--- config.mk ---
export PLATFORM = ihp-sg13g2
export DESIGN_NAME = spi_send_sequencer
export DESIGN_NICKNAME = d
export VERILOG_FILES = /design/src/rtl/spi_send_sequencer.sv
export SDC_FILE = /design/constraint.sdc
export NUM_CORES = 1
export LEC_CHECK = 0
export BUFFER_PORTS_ARGS = -buffer_cell sg13g2_buf_2
export CAP_MARGIN = 10
export CORE_ASPECT_RATIO = 1.2
export CORE_MARGIN = 24
export CORE_UTILIZATION = 40
export CTS_CLUSTER_DIAMETER = 150
export DETAILED_ROUTE_END_ITERATION = 8
export HOLD_SLACK_MARGIN = 0.02
export PLACE_DENSITY = 0.65
export SLEW_MARGIN = 20
export SYNTH_ARGS = -nofsm -noshare
export SYNTH_HDL_FRONTEND = slang
export SYNTH_SLANG_ARGS = --single-unit
--- constraint.sdc ---
create_clock -name c_clk_100m -period 1.48 [get_ports c_clk_100m]
set_clock_uncertainty 0.2 [all_clocks]
set_input_delay 0 -clock c_clk_100m [delete_from_list [all_inputs] [get_ports c_clk_100m]]
set_output_delay 0 -clock c_clk_100m [all_outputs]
set_load 0.02 [all_outputs]
--- src/rtl/spi_send_sequencer.sv ---
// spi_send_sequencer: FIFO-buffered launcher for the SPI master's toggle-handshake send port.
// Optional completed-frame counter is built when SPI_SEQ_STATS_EN is defined.
module spi_send_sequencer #(
  parameter int unsigned DEPTH          = 8,
  parameter int unsigned TIMEOUT_CYCLES = 4096,
  parameter int unsigned GAP_CYCLES     = 8
) (
  input  logic                   c_clk_100m,
  input  logic                   i_rst_n,
  input  logic                   i_wr_valid,
  output logic                   o_wr_ready,
  input  logic [31:0]            i_wr_data,
  output logic                   o_SPI_Send_Sync,
  output logic [31:0]            o_SPI_Send_Data,
  input  logic                   i_SPI_Send_Over_ack,
  input  logic                   i_clr_err,
  output logic                   o_busy,
  output logic [$clog2(DEPTH):0] o_fifo_level,
  output logic                   o_timeout_pulse,
  output logic                   o_err,
  output logic [15:0]            o_frame_count
);

  localparam int unsigned AW  = $clog2(DEPTH);
  localparam int unsigned TCW = $clog2(TIMEOUT_CYCLES);
  localparam int unsigned GCW = $clog2(GAP_CYCLES);

  localparam logic [2:0] S_IDLE     = 3'd0;
  localparam logic [2:0] S_LAUNCH   = 3'd1;
  localparam logic [2:0] S_WAIT_ACK = 3'd2;
  localparam logic [2:0] S_GAP      = 3'd3;
  localparam logic [2:0] S_ERROR    = 3'd4;

  localparam logic [AW:0]    PTR_ONE  = {{AW{1'b0}}, 1'b1};
  localparam logic [TCW-1:0] TCNT_ONE = {{(TCW-1){1'b0}}, 1'b1};
  localparam logic [GCW-1:0] GCNT_ONE = {{(GCW-1){1'b0}}, 1'b1};
  localparam logic [TCW-1:0] TCNT_END = TCW'(TIMEOUT_CYCLES - 1);
  localparam logic [GCW-1:0] GCNT_END = GCW'(GAP_CYCLES - 1);

  logic [31:0]    mem [DEPTH];
  logic [AW:0]    wr_ptr;
  logic [AW:0]    rd_ptr;
  logic [2:0]     state;
  logic           ack_meta;
  logic           ack_s;
  logic           r_ack_exp;
  logic [TCW-1:0] tcnt;
  logic [GCW-1:0] gcnt;

  logic fifo_empty;
  logic fifo_full;
  logic push;
  logic pop;
  logic ack_done;
  logic tmo_hit;
  logic gap_done;

  // Extra wrap bit on the pointers distinguishes full from empty.
  assign fifo_empty = (wr_ptr == rd_ptr);
  assign fifo_full  = (wr_ptr[AW] != rd_ptr[AW]) && (wr_ptr[AW-1:0] == rd_ptr[AW-1:0]);
  assign push       = i_wr_valid && !fifo_full;
  assign pop        = (state == S_IDLE) && !fifo_empty && !o_err;
  assign ack_done   = (ack_s == r_ack_exp);
  assign tmo_hit    = (tcnt == TCNT_END);
  assign gap_done   = (gcnt == GCNT_END);

  assign o_wr_ready   = !fifo_full;
  assign o_fifo_level = wr_ptr - rd_ptr;
  assign o_busy       = (state != S_IDLE) || !fifo_empty;

  always_ff @(posedge c_clk_100m) begin
    if (push) begin
      mem[wr_ptr[AW-1:0]] <= i_wr_data;
    end
  end

  always_ff @(posedge c_clk_100m or negedge i_rst_n) begin
    if (!i_rst_n) begin
      wr_ptr <= '0;
    end else if (push) begin
      wr_ptr <= wr_ptr + PTR_ONE;
    end
  end

  always_ff @(posedge c_clk_100m or negedge i_rst_n) begin
    if (!i_rst_n) begin
      ack_meta <= 1'b0;
      ack_s    <= 1'b0;
    end else begin
      ack_meta <= i_SPI_Send_Over_ack;
      ack_s    <= ack_meta;
    end
  end

  always_ff @(posedge c_clk_100m or negedge i_rst_n) begin
    if (!i_rst_n) begin
      state           <= S_IDLE;
      rd_ptr          <= '0;
      o_SPI_Send_Data <= '0;
      o_SPI_Send_Sync <= 1'b0;
      r_ack_exp       <= 1'b0;
      tcnt            <= '0;
      gcnt            <= '0;
      o_timeout_pulse <= 1'b0;
      o_err           <= 1'b0;
    end else begin
      o_timeout_pulse <= 1'b0;
      case (state)
        S_IDLE: begin
          if (pop) begin
            o_SPI_Send_Data <= mem[rd_ptr[AW-1:0]];
            rd_ptr          <= rd_ptr + PTR_ONE;
            state           <= S_LAUNCH;
          end
        end
        S_LAUNCH: begin
          o_SPI_Send_Sync <= ~o_SPI_Send_Sync;
          r_ack_exp       <= ~r_ack_exp;
          tcnt            <= '0;
          state           <= S_WAIT_ACK;
        end
        S_WAIT_ACK: begin
          tcnt <= tcnt + TCNT_ONE;
          // Completion is tested first so it wins over a same-cycle timeout.
          if (ack_done) begin
            gcnt  <= '0;
            state <= S_GAP;
          end else if (tmo_hit) begin
            o_timeout_pulse <= 1'b1;
            o_err           <= 1'b1;
            state           <= S_ERROR;
          end
        end
        S_GAP: begin
          if (gap_done) begin
            state <= S_IDLE;
          end else begin
            gcnt <= gcnt + GCNT_ONE;
          end
        end
        S_ERROR: begin
          // Re-syncing the expected ack level makes a late ack from the dropped frame harmless.
          if (i_clr_err) begin
            r_ack_exp <= ack_s;
            o_err     <= 1'b0;
            gcnt      <= '0;
            state     <= S_GAP;
          end
        end
        default: state <= S_IDLE;
      endcase
    end
  end

`ifdef SPI_SEQ_STATS_EN
  logic [15:0] frame_cnt;

  always_ff @(posedge c_clk_100m or negedge i_rst_n) begin
    if (!i_rst_n) begin
      frame_cnt <= '0;
    end else if ((state == S_WAIT_ACK) && ack_done) begin
      frame_cnt <= frame_cnt + 16'd1;
    end
  end

  assign o_frame_count = frame_cnt;
`else
  assign o_frame_count = '0;
`endif

endmodule

--- ihp-sg13g2_excerpts/config.mk ---
# From ihp-sg13g2/config.mk (excerpt)
# A value set with ?= is a default, which the design's own settings replace.
export DONT_USE_CELLS += \
sg13g2_lgcp_1 \
sg13g2_sighold \
sg13g2_slgcp_1 \
sg13g2_dfrbp_2
export CORE_MARGIN ?= 17.5
export PLACE_DENSITY ?= 0.65
export MIN_ROUTING_LAYER    ?= Metal2
export MAX_ROUTING_LAYER    ?= Metal5
--- ihp-sg13g2_excerpts/tech.lef ---
# From ihp-sg13g2/lef/sg13g2_tech.lef (excerpt)
LAYER Metal1
  TYPE ROUTING ;
  DIRECTION HORIZONTAL ;
  PITCH 0.42 ;
  WIDTH 0.16 ;
END Metal1
LAYER Metal2
  TYPE ROUTING ;
  DIRECTION VERTICAL ;
  PITCH 0.48 ;
  WIDTH 0.20 ;
END Metal2
LAYER Metal3
  TYPE ROUTING ;
  DIRECTION HORIZONTAL ;
  PITCH 0.42 ;
  WIDTH 0.20 ;
END Metal3
LAYER Metal4
  TYPE ROUTING ;
  DIRECTION VERTICAL ;
  PITCH 0.48 ;
  WIDTH 0.20 ;
END Metal4
LAYER Metal5
  TYPE ROUTING ;
  DIRECTION HORIZONTAL ;
  PITCH 0.42 ;
  WIDTH 0.20 ;
END Metal5
# From ihp-sg13g2/lef/sg13g2_stdcell.lef (excerpt)
SITE CoreSite
  CLASS CORE ;
  SIZE 0.48 BY 3.78 ;
END CoreSite
--- ihp-sg13g2_excerpts/setRC.tcl ---
# From ihp-sg13g2/setRC.tcl (excerpt)
# Resistance in kohm and capacitance in pF, per um of wire. Final timing uses extracted values instead.
set_layer_rc -layer Metal2 -resistance 2.53519E-03 -capacitance 1.69121E-04
set_layer_rc -layer Metal3 -resistance 1.54329E-03 -capacitance 1.82832E-04
set_layer_rc -layer Metal4 -resistance 6.31424E-04 -capacitance 1.66454E-04
set_layer_rc -layer Metal5 -resistance 6.84051E-04 -capacitance 8.57431E-05
set_wire_rc -signal -resistance 2.07259E-03 -capacitance 1.73072E-04
set_wire_rc -clock -resistance 2.48603E-03 -capacitance 1.44812E-04
--- ihp-sg13g2_excerpts/cells.lib ---
/* An excerpt, not the whole library; the values are those that the flow read. Cells: for some kinds
   of gate, the type with the most total area after synthesis of the first run. Some cells of the
   worst setup path after layout of the first run are included. Delay tables are given for some arcs
   of that path, cut to the rows and columns near its slews and loads. Of an arc's conditions, only
   those that set its delay on the path are kept. Everything else is left out. */
/* ihp-sg13g2/lib/sg13g2_stdcell_typ_1p20V_25C.lib */
library (sg13g2_stdcell_typ_1p20V_25C) {
  delay_model : table_lookup;
  capacitive_load_unit (1,pf);
  leakage_power_unit : "1pW";
  time_unit : "1ns";
  voltage_unit : "1V";
  nom_temperature : 25;
  nom_voltage : 1.2;
  operating_conditions (sg13g2_stdcell_typ_1p20V_25C) {
    process : 1;
    temperature : 25;
    voltage : 1.2;
  }
  lu_table_template (TIMING_DELAY_7x7ds1) {
    variable_1 : input_net_transition;
    variable_2 : total_output_net_capacitance;
  }
  cell (sg13g2_and2_2) {
    area : 10.8864;
    pin (X) {
      direction : "output";
      function : "(A*B)";
      timing () {
        related_pin : "B";
        timing_sense : positive_unate;
        timing_type : combinational;
        cell_fall (TIMING_DELAY_7x7ds1) {
          index_1 ("0.0186, 0.0966");
          index_2 ("0.0468, 0.078");
          values ( \
            "0.139171, 0.174708", \
            "0.179688, 0.215261" \
          );
        }
      }
    }
    pin (A) {
      direction : "input";
      capacitance : 0.00253864;
      rise_capacitance : 0.00254264;
      fall_capacitance : 0.00253463;
    }
    pin (B) {
      direction : "input";
      capacitance : 0.00255322;
      rise_capacitance : 0.00261141;
      fall_capacitance : 0.00249503;
    }
  }
  cell (sg13g2_buf_1) {
    area : 7.2576;
    cell_leakage_power : 110.317;
    pin (X) {
      direction : "output";
      function : "A";
    }
    pin (A) {
      direction : "input";
      capacitance : 0.00226339;
      rise_capacitance : 0.00229273;
      fall_capacitance : 0.00223405;
    }
  }
  cell (sg13g2_buf_8) {
    area : 23.5872;
    pin (X) {
      direction : "output";
      function : "A";
      timing () {
        related_pin : "A";
        timing_sense : positive_unate;
        timing_type : combinational;
        cell_fall (TIMING_DELAY_7x7ds1) {
          index_1 ("0.0186, 0.0966, 0.174");
          index_2 ("0.001, 0.1872");
          values ( \
            "0.0630408, 0.128584", \
            "0.100198, 0.166951", \
            "0.124937, 0.193854" \
          );
        }
      }
    }
    pin (A) {
      direction : "input";
      capacitance : 0.00856578;
      rise_capacitance : 0.00870885;
      fall_capacitance : 0.00842272;
    }
  }
  cell (sg13g2_dfrbpq_1) {
    area : 48.9888;
    cell_leakage_power : 510.516;
    pin (Q) {
      direction : "output";
      function : "IQ";
      timing () {
        related_pin : "CLK";
        timing_sense : non_unate;
        timing_type : rising_edge;
        cell_rise (TIMING_DELAY_7x7ds1) {
          index_1 ("0.0186, 0.0966, 0.174");
          index_2 ("0.001, 0.0234, 0.039");
          values ( \
            "0.156312, 0.221556, 0.264872", \
            "0.193883, 0.259702, 0.303134", \
            "0.219552, 0.28525, 0.328671" \
          );
        }
      }
    }
    pin (CLK) {
      direction : "input";
      capacitance : 0.00276968;
      rise_capacitance : 0.00296935;
      fall_capacitance : 0.00253673;
    }
    pin (D) {
      direction : "input";
      capacitance : 0.00141962;
      rise_capacitance : 0.00140953;
      fall_capacitance : 0.00142972;
    }
    pin (RESET_B) {
      direction : "input";
      capacitance : 0.00508666;
      rise_capacitance : 0.00509659;
      fall_capacitance : 0.00507838;
    }
    ff (IQ,IQN) {
      clear : "RESET_B'";
      clocked_on : "CLK";
      next_state : "D";
    }
  }
  cell (sg13g2_mux2_1) {
    area : 18.144;
    cell_leakage_power : 246.339;
    pin (X) {
      direction : "output";
      function : "(!S*A0)+(S*A1)";
      timing () {
        related_pin : "S";
        timing_sense : negative_unate;
        timing_type : combinational;
        when : "(A0 * !A1)";
        cell_rise (TIMING_DELAY_7x7ds1) {
          index_1 ("0.0186, 0.0966");
          index_2 ("0.001, 0.0234, 0.039");
          values ( \
            "0.115562, 0.184804, 0.228487", \
            "0.148863, 0.218209, 0.261906" \
          );
        }
      }
    }
    pin (A0) {
      direction : "input";
      capacitance : 0.00278055;
      rise_capacitance : 0.00282301;
      fall_capacitance : 0.00273808;
    }
    pin (A1) {
      direction : "input";
      capacitance : 0.00288461;
      rise_capacitance : 0.0029269;
      fall_capacitance : 0.00284232;
    }
    pin (S) {
      direction : "input";
      capacitance : 0.00505031;
      rise_capacitance : 0.00509659;
      fall_capacitance : 0.00500403;
    }
  }
  cell (sg13g2_nor3_1) {
    area : 9.072;
    pin (Y) {
      direction : "output";
      function : "!(A+B+C)";
      timing () {
        related_pin : "A";
        timing_sense : negative_unate;
        timing_type : combinational;
        cell_fall (TIMING_DELAY_7x7ds1) {
          index_1 ("0.0966, 0.174");
          index_2 ("0.001, 0.0234");
          values ( \
            "0.0590057, 0.125673", \
            "0.0774816, 0.161785" \
          );
        }
      }
    }
    pin (A) {
      direction : "input";
      capacitance : 0.00301098;
      rise_capacitance : 0.00297013;
      fall_capacitance : 0.00305182;
    }
    pin (B) {
      direction : "input";
      capacitance : 0.00302226;
      rise_capacitance : 0.00301265;
      fall_capacitance : 0.00303188;
    }
    pin (C) {
      direction : "input";
      capacitance : 0.00289876;
      rise_capacitance : 0.00297618;
      fall_capacitance : 0.00282134;
    }
  }
  cell (sg13g2_o21ai_1) {
    area : 9.072;
    cell_leakage_power : 126.64;
    pin (Y) {
      direction : "output";
      function : "!((A1+A2)*B1)";
    }
    pin (A1) {
      direction : "input";
      capacitance : 0.00337155;
      rise_capacitance : 0.00346418;
      fall_capacitance : 0.00327892;
    }
    pin (A2) {
      direction : "input";
      capacitance : 0.0033406;
      rise_capacitance : 0.00352754;
      fall_capacitance : 0.00315366;
    }
    pin (B1) {
      direction : "input";
      capacitance : 0.00320963;
      rise_capacitance : 0.00329962;
      fall_capacitance : 0.00311964;
    }
  }
  cell (sg13g2_or4_1) {
    area : 14.5152;
    pin (X) {
      direction : "output";
      function : "(A+B+C+D)";
      timing () {
        related_pin : "D";
        timing_sense : positive_unate;
        timing_type : combinational;
        cell_fall (TIMING_DELAY_7x7ds1) {
          index_1 ("0.0186, 0.0966");
          index_2 ("0.001, 0.0234, 0.039");
          values ( \
            "0.140717, 0.227439, 0.269335", \
            "0.166576, 0.253652, 0.295168" \
          );
        }
      }
    }
    pin (A) {
      direction : "input";
      capacitance : 0.00258785;
      rise_capacitance : 0.00260102;
      fall_capacitance : 0.00257468;
    }
    pin (B) {
      direction : "input";
      capacitance : 0.00249715;
      rise_capacitance : 0.00253225;
      fall_capacitance : 0.00246206;
    }
    pin (C) {
      direction : "input";
      capacitance : 0.00246439;
      rise_capacitance : 0.00251537;
      fall_capacitance : 0.00241342;
    }
    pin (D) {
      direction : "input";
      capacitance : 0.00238229;
      rise_capacitance : 0.00248657;
      fall_capacitance : 0.00227801;
    }
  }
  cell (sg13g2_xor2_1) {
    area : 14.5152;
    pin (X) {
      direction : "output";
      function : "(A^B)";
      timing () {
        related_pin : "A";
        timing_sense : positive_unate;
        timing_type : combinational;
        when : "!B";
        cell_rise (TIMING_DELAY_7x7ds1) {
          index_1 ("0.0186, 0.0966, 0.174");
          index_2 ("0.001, 0.0234");
          values ( \
            "0.0718354, 0.20564", \
            "0.108702, 0.241829", \
            "0.133612, 0.266107" \
          );
        }
      }
    }
    pin (A) {
      direction : "input";
      capacitance : 0.00574527;
      rise_capacitance : 0.00581365;
      fall_capacitance : 0.00567688;
    }
    pin (B) {
      direction : "input";
      capacitance : 0.00513561;
      rise_capacitance : 0.00521677;
      fall_capacitance : 0.00505445;
    }
  }
}
Yosys cells after proc, flatten, opt, wreduce, memory -nomap -nowiden
Memories as Yosys holds them, arrays and structs flattened. A register that Yosys moved wholly into a read port is not among the register bits. Cells that the tools add are included.

Add/subtract/negate cells: 5. Equality and inequality tests: 18. Muxes and demuxes: 22. Bitwise operators: 2. Reductions and logical operators: 20.

Operators with widths (count): $mux W3 (8); $pmux W12 S2 (1); $pmux W3 S5 (1); $ne A2 B2 Y1 const B (7); $add A12 B1 Y12 const B (1); $eq A12 B12 Y1 const B (1); $reduce_and A4 Y1 (3); $mux W1 (9); $pmux W3 S3 (1); $add A4 B1 Y4 const B (2); $eq A3 B2 Y1 const B (2); $eq A3 B3 Y1 const B (2); $reduce_bool A2 Y1 (3); $reduce_bool A3 Y1 (2); $eq A4 B4 Y1 (1); $logic_and A1 B1 Y1 (4); $logic_not A1 Y1 (4); $pmux W1 S2 (2); $reduce_and A2 Y1 (2); $sub A4 B4 Y4 (1); $add A3 B1 Y3 const B (1); $eq A3 B1 Y1 const B (1); $eq A3 B3 Y1 (1); $logic_not A3 Y1 (1); other kinds (5) (6).

Register bits after elaboration: 32. RAM bits: 256. Bits of input ports: 37. Output and inout bits: 57. Logic and storage cells: 79. Memories kept: 1.

Memories: mem (depth 8, bits a word 32, read ports 1, clocked after Yosys merged registers in 1, write ports 1, line 40) `logic [31:0] mem [DEPTH];`.

Logic depth before layout (Yosys ltp)
Gate-level depths: netlist of the first run.

Depth after elaboration: 6. Gate-level depth with buffers: 9. Depth with buffers taken out: 6.

Worst setup path before layout of the first run
Ideal clock, no wire load.

Path type: flip-flop to flip-flop. Start: reg rd_ptr[0]. End: mem mem[0][0]. Library setup time: 122 ps. Arrival: 1378 ps. Data required time: 1158 ps. Slack: -220 ps. Stages on the path, launching flop included: 9. Buffers on the path: 3. Clock period less this slack: 1700 ps. Cells stage by stage: dfrbpq_1 buf_8 xor2_1 nor3_1 and2_1 buf_8 nor4_2 buf_8 mux2_1.

Longest elaborated chain between the ends: 6.

RTL lines: from (decl) (line 42) `logic [AW:0] rd_ptr;`; from (signal assigned) (line 112) `rd_ptr <= rd_ptr + PTR_ONE;`; $eq A3 B3 Y1 (line 60) `assign fifo_full = (wr_ptr[AW] != rd_ptr[AW]) && (wr_ptr[AW-1:0] == rd_ptr[AW-1:0]);`; $logic_and A1 B1 Y1 (line 60); $logic_not A1 Y1 (line 61) `assign push = i_wr_valid && !fifo_full;`; $logic_and A1 B1 Y1 (line 61); $mux W1 (line 72) `if (push) begin`; $mux W1 (not written as such) (line 73) `mem[wr_ptr[AW-1:0]] <= i_wr_data;`; to (decl) (line 40).

Every way passes these cells.

Worst setup path after layout of the first run
Start: reg wr_ptr[2]. End: mem mem[3][25].

Longest elaborated chain between the ends: 6.

RTL lines: from (decl) (line 41) `logic [AW:0] wr_ptr;`; from (signal assigned) (line 81) `wr_ptr <= wr_ptr + PTR_ONE;`; $eq A3 B3 Y1 (line 60); $logic_and A1 B1 Y1 (line 60); $logic_not A1 Y1 (line 61); $logic_and A1 B1 Y1 (line 61); $mux W1 (line 72); $mux W1 (not written as such) (line 73).

Several ways; a longest one is shown, not always the timed one.

The excerpt's cells in the synthesized netlist of the first run
Instances and area: dfrbpq_1 (count 320, area of all instances 15676.4 sq um); mux2_1 (count 323, area of all instances 5860.5 sq um); buf_1 (count 79, area of all instances 573.4 sq um); buf_8 (count 19, area of all instances 448.2 sq um); o21ai_1 (count 27, area of all instances 244.9 sq um); xor2_1 (count 8, area of all instances 116.1 sq um); nor3_1 (count 7, area of all instances 63.5 sq um); or4_1 (count 4, area of all instances 58.1 sq um); types not in the excerpt (25) (count 215, area of all instances 3880.8 sq um); all cells (count 1002, area of all instances 26921.8 sq um).

Worst setup path after layout of the first run, arc by arc
Loads are pin plus wire capacitance. Wire resistance can move a delay away from a plain table lookup.

Path type: flip-flop to flip-flop. Launch clock arrival: 0.2660 ns.

Arcs: dfrbpq_1 (arc CLK -> Q, edges rise -> rise, input wire delay 0.0000 ns, input slew 0.0239 ns, fanout 2, load 0.0135 pF, arc delay 0.1952 ns); xor2_1 (arc A -> X, edges rise -> rise, input wire delay 0.0002 ns, input slew 0.0635 ns, fanout 2, load 0.0119 pF, arc delay 0.1578 ns); nor3_1 (arc A -> Y, edges rise -> fall, input wire delay 0.0002 ns, input slew 0.1231 ns, fanout 1, load 0.0028 pF, arc delay 0.0713 ns); and2_2 (arc B -> X, edges fall -> fall, input wire delay 0.0000 ns, input slew 0.0445 ns, fanout 7, load 0.0502 pF, arc delay 0.1557 ns); buf_8 (arc A -> X, edges fall -> fall, input wire delay 0.0010 ns, input slew 0.0883 ns, fanout 2, load 0.0116 pF, arc delay 0.1000 ns); or4_1 (arc D -> X, edges fall -> fall, input wire delay 0.0002 ns, input slew 0.0224 ns, fanout 2, load 0.0290 pF, arc delay 0.2434 ns); buf_8 (arc A -> X, edges fall -> fall, input wire delay 0.0005 ns, input slew 0.1204 ns, fanout 4, load 0.0695 pF, arc delay 0.1323 ns); buf_16 (arc A -> X, edges fall -> fall, input wire delay 0.0007 ns, input slew 0.0429 ns, fanout 6, load 0.0514 pF, arc delay 0.0834 ns); mux2_1 (arc S -> X, edges fall -> rise, input wire delay 0.0011 ns, input slew 0.0258 ns, fanout 1, load 0.0052 pF, arc delay 0.1318 ns).

Arrival: 1.5411 ns. Data required time: 1.4292 ns. Slack: -0.1119 ns.

==> results.toml, run 1 <==
[grt]
grt_pass1_wl_um = 71900
grt.total_usage_pct = 6.52
grt_overflow = 0
grt_start_max_net_pins = 9
grt_pass1_vias = 9687
antenna_found_initial = 0

[hold_path]
hold_class = "reg -> reg"

[drt]
vias_per_cell = 5.84
wl_metal3_um = 20400
dr.pass1.iters = 4
wl_metal2_um = 26100
drc = 0
ant_nets = 0
drt_iter0_drc = 355
drt_wl_total_um = 47000
wl_per_cell_um = 31.5
wl_metal4_um = 478
vias = 8695

[power]
powerDensity_nw_per_um2 = 1120
peakVddDrop_mv = 10.9
p_clk_share_pct = 19.2
seq_power_share_pct = 49.5
p_comb_share_pct = 31.3
switching_share_pct = 21.8
switchingPower_mw = 8.31
p_leak_nw = 2300
cell_internal_pwr_mw = 29.8

[critical_path]
path_max_fanout = 7
regToRegSetupSlack_ns = -0.11
critPathRequiredTime_ns = 1.43
worstSetupPathType = "reg -> reg"
endpoint_kind = "flip-flop"
arrival_ns = 1.54
startpoint_type = "flip-flop"

[sta]
slew_viol_final = 0
min_period_ns = 1.59
tightest_slew_ns = 0.344
finalHoldViolations = 0
rsz0062_at_grt = "yes"
setup_violations = 206
slew_headroom_pct = 86.3
tns_ns = -10.50
finalCritPeriodShare_pct = 108
fmax_mhz = 628
worst_slack_ns = -0.112
drv_fanout = 0

[status]
violations = "negative setup slack"
status = "finished with violations"

[final_layout]
fill_cells = 3392
seqCellArea_um2 = 15700
final_cell_mix = "mux2_1 (323), dfrbpq_1 (318), tiehi (256), buf_2 (103), buf_16 (66)"
final_common_cell = "mux2_1"
multi_input_area_um2 = 9970
final_core_util_pct = 51.6
synthToLayoutAreaGrowth_pct = 26.9
layout-drive-gt1-share_pct = 17.0
final_net_count = 1529
antenna_cells = 0

[yosys]
yosys.cell_types.count = 33
synth-compound-area-share_pct = 1.63
synth_area_leaders = "dfrbpq_1 (58%), mux2_1 (22%), mux4_1 (9.1%), buf_1 (2.1%), buf_8 (1.7%)"
ys_seq_area_share_pct = 58.2
ys_warn_count = 1
netlist.area_leader.share_pct = 58.2
synth_comb_area_leader = "multiplexers"
synthXorXnorAreaFrac_pct = 0.970
yosysTopAreaCell = "dfrbpq_1"
postSynthAreaPerCell_um2 = 26.9
ys_seq_elements = 320
synth.area.mux_share_pct = 30.8
yosys.area_share.simple_pct = 3.42
postSynthCellCount = 1002
synthesis.area_um2 = 26900

[floorplanning]
nWellTaps = 0
pin_count = 94
die_w_um = 285
row_count = 74
coreArea_um2 = 66200
start_util_pct = 40.7
fp.dieH_um = 332
die-area_um2 = 94600

[cts]
clkSinkCount = 320
clockBufferDepth = 3
clk_pin_slew_ns = 0.02
clk_latency_ns = 0.27
cts_tree = "built"
cts_buffers = 49
htreeDepth = 3
root_buffer = "buf_16"

[run]
cap_viol_max_count = 0

[placed_design]
gp_congestion = 0.495
pre_cts_ws_ns = -0.151
portBuffers = 77
place_hpwl_um = 34600
## state kept, by name (all words and copies together) (netlist names), 3 cells and up
register         count
o_SPI_Send_Data     32
tcnt                12
wr_ptr               4
mem                256
gcnt                 3
rd_ptr               4
state                3
## synth_stat cells
| cell | n |
|---|---|
| a221oi_1 | 1 |
| buf_4 | 3 |
| inv_1 | 17 |
| nor2b_1 | 6 |
| buf_8 | 19 |
| buf_2 | 17 |
| xor2_1 | 8 |
| nor3_2 | 2 |
| or4_1 | 4 |
| nand4_1 | 6 |
| nand2_1 | 20 |
| or2_1 | 1 |
| nand3_1 | 17 |
| a21o_1 | 4 |
| mux4_1 | 64 |
| a22oi_1 | 6 |
| dfrbpq_1 | 320 |
| nand2b_1 | 3 |
| nor3_1 | 7 |
| nor4_1 | 3 |
| buf_1 | 79 |
| nor4_2 | 4 |
| mux2_1 | 323 |
| nor2_1 | 12 |
| tielo | 1 |
| and2_1 | 7 |
| xnor2_1 | 10 |
| a21oi_1 | 7 |
| or3_1 | 1 |
| tiehi | 1 |
| o21ai_1 | 27 |
| nand3b_1 | 1 |
| and4_1 | 1 |
## repair_timing
action	4_1_cts	5_1_grt
hold buffers	38	0
setup endpoints to repair	254	289
setup buffers	9	15
pin swaps	15	9
gates resized for setup	65	37
hold endpoints to repair	290	0
## cell families after synthesis
kind of cell / after synthesis
buffers and inverters: 135
flip-flops: 320
other: 2
multiplexers: 387
XOR/XNOR: 18
AND/OR/NAND/NOR: 95
AO/OA/AOI/OAI: 45
## worst paths after layout
check,startpoint,endpoint,cells after the start
worst max-delay path,wr_ptr[2],mem[3][25],8
min in group asynchronous,i_rst_n,o_SPI_Send_Data[10],3
worst min-delay path,o_SPI_Send_Sync,o_SPI_Send_Sync,1
max in group asynchronous,i_rst_n,tcnt[4],4
worst max register to register,wr_ptr[2],mem[3][25],8
worst min register to register,o_SPI_Send_Sync,o_SPI_Send_Sync,1
## worst max-delay path: stages (launching register included)
cell      delay (ns)
dfrbpq_1        0.20
xor2_1          0.16
nor3_1          0.07
and2_2          0.16
buf_8           0.10
or4_1           0.24
buf_8           0.13
buf_16          0.08
mux2_1          0.13
## per-layer routing
layer	vias up	GRT usage, %	part of all wire [%]
Metal1	4650	-	-
Metal2	3976	16.2	56
Metal3	67	10.4	43
Metal4	2	0.0759	1.0
Metal5	-	0	0.015
## power groups by stage
stage,registers (mW),logic [mW],clock network [mW]
2_1_floorplan,18.6,8.45,0
4_1_cts,18.9,11.7,7.41
3_5_place_dp,19.0,11.1,0
5_1_grt,19.2,12.8,7.73
6_report,18.9,11.9,7.32
3_3_place_gp,18.9,11.0,0
## metrics by stage
| step | area (µm²) | hold WS (ns) | total power [mW] | cells |
|---|---|---|---|---|
| 6_report | 34200 | 0.0703 | 38.1 | 1490 |
| 5_1_grt | 34200 | 0.0981 | 39.8 | 1490 |
| 4_1_cts | 33800 | 0.0742 | 38.0 | 1476 |
| 3_5_place_dp | 30400 | -0.107 | 30.1 | 1381 |
| 3_3_place_gp | 30400 | -0.107 | 29.9 | 1381 |
| 2_1_floorplan | 29300 | -0.168 | 27.1 | 1272 |
## final cells by class
cell class / instances / area share, %
clock buffers: 49 / 6.51
multi-input cells: 545 / 29.2
tie cells: 272 / 5.78
flip-flops and latches: 320 / 45.9
inverters: 17 / 0.292
repair buffers: 287 / 12.3
(Power assumes the default switching activity.)
==> run 2, diff against run 1 <==
- CORE_UTILIZATION: 40 -> 39
- PLACE_DENSITY: 0.65 -> 0.64
==> run 2 against run 1 <==
  * The run still ends with negative setup slack unresolved
  * Die area is 2.2% higher
  * Via count is 1.0% lower
  * Wire length barely moved
  * Sequential share of layout area down 1.0 points
  * Clock power hardly changed
  * Register-to-register slack got worse by 0.04 ns
  * Highest routed layer is now Metal4
==> results.toml, run 2 (synthesis results as in run 1) <==
[status]
status = "finished with violations"
violations = "negative setup slack"

[critical_path]
max_stage_delay_ns = 0.19
endpoint_kind = "flip-flop"
crit_family = "simple AND/OR/NAND/NOR gates"
path_max_fanout = 7
cp_cell_sequence = "buf_2 > xor2_1 > nor3_1 > and2_2 > buf_8 > or4_1 > buf_8 > buf_16 > mux2_1"
crit_top_cell = "buf_8"
critical_path.slowest_cell = "dfrbpq_2"
critPathRequiredTime_ns = 1.42
startpoint_type = "flip-flop"
worstSetupPathType = "reg -> reg"
arrival_ns = 1.58
worst-path-buf-inv = 4

[drt]
drc = 0
vias = 8604
vias_per_cell = 5.77
drt_iter0_drc = 334
wl_metal4_um = 404
wl_metal2_um = 25400
ant_nets = 0
wl_metal3_um = 21200
dr.pass1.iters = 4
wl_per_cell_um = 31.5
drt_wl_total_um = 47000

[grt]
grt_overflow = 0
grt_pass1_vias = 9679
grt_use_metal4_pct = 0.150
grt.metal3_usage_pct = 10.5
grt_pass1_wl_um = 71300
grt_start_max_net_pins = 9
grt.total_usage_pct = 6.36
antenna_found_initial = 0
grt.metal2_usage_pct = 15.2
grt-busiest-layer = "Metal2"

[cts]
cts_buffers = 49
htreeDepth = 3
root_buffer = "buf_16"
cts_tree = "built"
clk_latency_ns = 0.27
clockBufferDepth = 3
clkSinkCount = 320
clk_pin_slew_ns = 0.03

[final_layout]
fin_cells = 1491
final_net_count = 1530
layout-drive-gt1-share_pct = 17.7
antenna_cells = 0
final_cell_mix = "mux2_1 (323), dfrbpq_1 (319), tiehi (256), buf_2 (106), buf_16 (90)"
final_common_cell = "mux2_1"
largest_register_ffs = 256
synthToLayoutAreaGrowth_pct = 29.8
fill_cells = 3493
postLayoutCellArea_um2 = 35000
final_core_util_pct = 51.5

[sta]
slew_viol_final = 0
finalHoldViolations = 0
tightest_slew_ns = 0.268
drv_fanout = 0
min_period_ns = 1.63
slew_headroom_pct = 89.3
setup_violations = 272
worst_slack_ns = -0.154
fmax_mhz = 612
rsz0062_at_grt = "yes"
tns_ns = -25.46
finalCritPeriodShare_pct = 110

[floorplanning]
row_count = 75
fp.dieH_um = 336
pin_count = 94
start_util_pct = 39.6
coreArea_um2 = 67900
die-area_um2 = 96700
die_w_um = 288
nWellTaps = 0

[placed_design]
place_hpwl_um = 34500
gp_congestion = 0.487
portBuffers = 77
placed_cells = 1383
place_area_um2 = 30600

[power]
fin_total_pwr_mw = 38.7
powerDensity_nw_per_um2 = 1110
p_leak_nw = 2380
peakVddDrop_mv = 8.15

[run]
cap_viol_max_count = 0

[hold_path]
hold_class = "reg -> reg"
==> run 2: final timing paths <==
| check | startpoint | end | slack [ns] | cells after the start |
|---|---|---|---|---|
| setup / recovery | rd_ptr[1] | mem[6][23] | -0.15 | 9 |
| hold / removal | o_SPI_Send_Sync | o_SPI_Send_Sync | 0.07 | 1 |
| setup reg to reg | rd_ptr[1] | mem[6][23] | -0.15 | 9 |
| hold reg to reg | o_SPI_Send_Sync | o_SPI_Send_Sync | 0.07 | 1 |
| max in group asynchronous | i_rst_n | rd_ptr[0] | 0.42 | 4 |
| min in group asynchronous | i_rst_n | o_SPI_Send_Data[6] | 0.16 | 2 |
==> run 2: metal layers <==
layer,share of wire (%),vias to the layer above
Metal1,-,4655
Metal2,54,3910
Metal3,45,39
Metal4,0.86,0
Metal5,0,-
==> run 2: layout make-up <==
cell class                 count  area, µm²  share of cell area [%]
inverter                      17        105                   0.301
tie                          272       1970                    5.65
clock buffer                  49       2220                    6.36
multi-input combinational    545       9970                    28.5
sequential                   320      15700                    44.9
timing repair buffer         288       5000                    14.3
==> run 2: timing repair <==
action,CTS,global route
endpoints found under the hold margin,289,0
gates resized for setup,102,29
hold buffers,38,0
pin swaps,11,8
setup endpoints to repair,264,298
setup buffers,18,14
==> run 2: metrics by stage <==
stage / hold slack, ns / setup WS [ns]
2_1_floorplan: -0.168 / -0.220
4_1_cts: 0.0802 / -0.188
6_report: 0.0720 / -0.154
5_1_grt: 0.0866 / -0.242
3_3_place_gp: -0.108 / -0.181
3_5_place_dp: -0.106 / -0.155
==> run 2: worst reg2reg max path, stage by stage, from the launching register on <==
cell and delay [ns]:
dfrbpq_2 0.19, buf_2 0.08, xor2_1 0.11, nor3_1 0.11, and2_2 0.19, buf_8 0.10, or4_1 0.15, buf_8 0.13
buf_16 0.09, mux2_1 0.16
==> run 2: where the power goes <==
part           internal [mW]  total (mW)  switching, mW
registers               17.4        18.9           1.43
logic                   8.03        12.5           4.45
clock network           4.82        7.33           2.51
==> run 3, diff against run 2 <==
- CORE_ASPECT_RATIO: 1.2 -> 1.4
- CORE_UTILIZATION: 39 -> 45
- PLACE_DENSITY: 0.64 -> 0.72
==> run 3 against run 2 <==
  * The flow still finishes with violations (negative setup slack)
  * Sequential power hardly changed
  * Final cell count fell by 0.13%
  * Wire length shrank 0.18%
  * Sequential share of layout area is 0.70 points higher
  * Via count hardly changed
  * Power down 1.5%
  * Critical path depth is 1 lower
  * Utilization increased by 7.3 points
  * Global-route usage is 0.84 points higher
==> results.toml, run 3 (synthesis results as in run 1) <==
[status]
status = "finished with violations"
violations = "negative setup slack"

[floorplanning]
coreArea_um2 = 58500
fp.dieH_um = 337
die-area_um2 = 85900
start_util_pct = 46.0
nWellTaps = 0
pin_count = 94
row_count = 75
die_w_um = 255

[final_layout]
multi_input_area_um2 = 9980
final_net_count = 1528
final_cell_mix = "mux2_1 (323), dfrbpq_1 (319), tiehi (256), buf_2 (104), buf_16 (81)"
final_core_util_pct = 58.8
synthToLayoutAreaGrowth_pct = 27.8
antenna_cells = 0
layout-drive-gt1-share_pct = 16.5
postLayoutCellArea_um2 = 34400
final_common_cell = "mux2_1"
largest_register_ffs = 256
seqCellArea_um2 = 15700
fill_cells = 2727

[drt]
wl_metal4_um = 318
drt_wl_total_um = 46900
drt_iter0_drc = 314
vias = 8600
wl_metal3_um = 19800
ant_nets = 0
wl_per_cell_um = 31.5
wl_metal2_um = 26800
vias_per_cell = 5.78
drc = 0
dr.pass1.iters = 4

[grt]
grt_use_metal4_pct = 0
grt_start_max_net_pins = 9
grt_pass1_wl_um = 71600
grt.metal2_usage_pct = 18.6
grt.metal3_usage_pct = 11.0
grt_overflow = 0
grt_pass1_vias = 9567
grt.total_usage_pct = 7.19
grt-busiest-layer = "Metal2"
antenna_found_initial = 0

[hold_path]
hold_class = "reg -> reg"

[cts]
cts_tree = "built"
htreeDepth = 3
clk_latency_ns = 0.27
cts_buffers = 49
clkSinkCount = 320
clockBufferDepth = 3
root_buffer = "buf_16"
clk_pin_slew_ns = 0.02

[sta]
fmax_mhz = 652
finalCritPeriodShare_pct = 104
worst_slack_ns = -0.0543
slew_headroom_pct = 85.8
setup_violations = 212
slew_viol_final = 0
finalHoldViolations = 0
tightest_slew_ns = 0.356
drv_fanout = 0
rsz0062_at_grt = "yes"
tns_ns = -4.08
min_period_ns = 1.53

[power]
switching_share_pct = 21.7
switchingPower_mw = 8.27
cell_internal_pwr_mw = 29.8
p_leak_nw = 1820
p_comb_share_pct = 31.3
seq_power_share_pct = 49.5
peakVddDrop_mv = 19.6
p_clk_share_pct = 19.1
fin_total_pwr_mw = 38.1
powerDensity_nw_per_um2 = 1110

[placed_design]
place_area_um2 = 30300
place_hpwl_um = 34700
portBuffers = 77
gp_congestion = 0.497

[critical_path]
startpoint_type = "flip-flop"
arrival_ns = 1.47
path_max_fanout = 7
worstSetupPathType = "reg -> reg"
endpoint_kind = "flip-flop"
critPathRequiredTime_ns = 1.42

[run]
cap_viol_max_count = 0
-- run 3: changes by cell type in the layout (fill, tap and decap cells not counted) --
cell	previous run	this run
buf_1	52	69
buf_16	90	81
buf_2	106	104
buf_4	2	7
buf_8	49	36
inv_1	16	17
inv_8	1	0
nand2b_1	3	2
nand2b_2	0	1
nor2_1	11	12
nor2_2	1	0
nor3_1	7	6
nor3_2	2	3
-- run 3: path summary, 6_finish.rpt --
kind,startpoint,endpoint,slack [ns],depth (start not counted)
worst max-delay path,rd_ptr[1],mem[1][29],-0.05,8
worst min-delay path,o_SPI_Send_Sync,o_SPI_Send_Sync,0.08,1
worst max register to register,rd_ptr[1],mem[1][29],-0.05,8
worst min register to register,o_SPI_Send_Sync,o_SPI_Send_Sync,0.08,1
max in group asynchronous,i_rst_n,o_SPI_Send_Data[28],0.48,4
min in group asynchronous,i_rst_n,o_SPI_Send_Data[3],0.21,2
-- run 3: per-stage QoR --
step	hold slack [ns]	worst slack [ns]	std cells
after global placement	-0.107	-0.131	1382
after CTS	0.0841	-0.0589	1478
final	0.0776	-0.0543	1489
after global routing	0.102	-0.147	1489
after floorplan	-0.168	-0.220	1272
after detailed placement	-0.106	-0.155	1382
-- run 3: layout make-up --
cell class | count | area share, %
tie cells | 272 | 5.74
inverters | 17 | 0.269
multi-input cells | 545 | 29.0
clock buffers | 49 | 6.46
repair buffers | 286 | 13.0
flip-flops and latches | 320 | 45.6
-- run 3: metal layers --
| layer | share of wire, % | vias up |
|---|---|---|
| Metal2 | 57 | 3898 |
| Metal1 | - | 4641 |
| Metal3 | 42 | 61 |
| Metal4 | 0.68 | 0 |
| Metal5 | 0 | - |
-- run 3: repair_timing --
action / in CTS / in global routing
resized for setup: 41 / 59
pin swaps: 13 / 5
setup buffers: 9 / 11
hold buffers: 38 / 0
setup endpoints to repair: 215 / 288
endpoints found under the hold margin: 278 / 0
-- run 3: power groups by stage --
stage	Sequential, mW	Clock [mW]	Combinational (mW)
floorplan	18.6	0	8.45
global placement	18.9	0	10.9
detailed placement	19.0	0	11.0
CTS	18.9	7.35	11.5
global route	19.2	7.65	12.8
finish	18.9	7.28	11.9
-- run 3: critical path, cell delays in order, from the launching register on --
cell	delay [ns]
dfrbpq_2	0.19
xor2_1	0.14
nor3_2	0.06
and2_2	0.13
buf_8	0.09
nor4_2	0.16
buf_2	0.16
buf_8	0.10
mux2_1	0.17
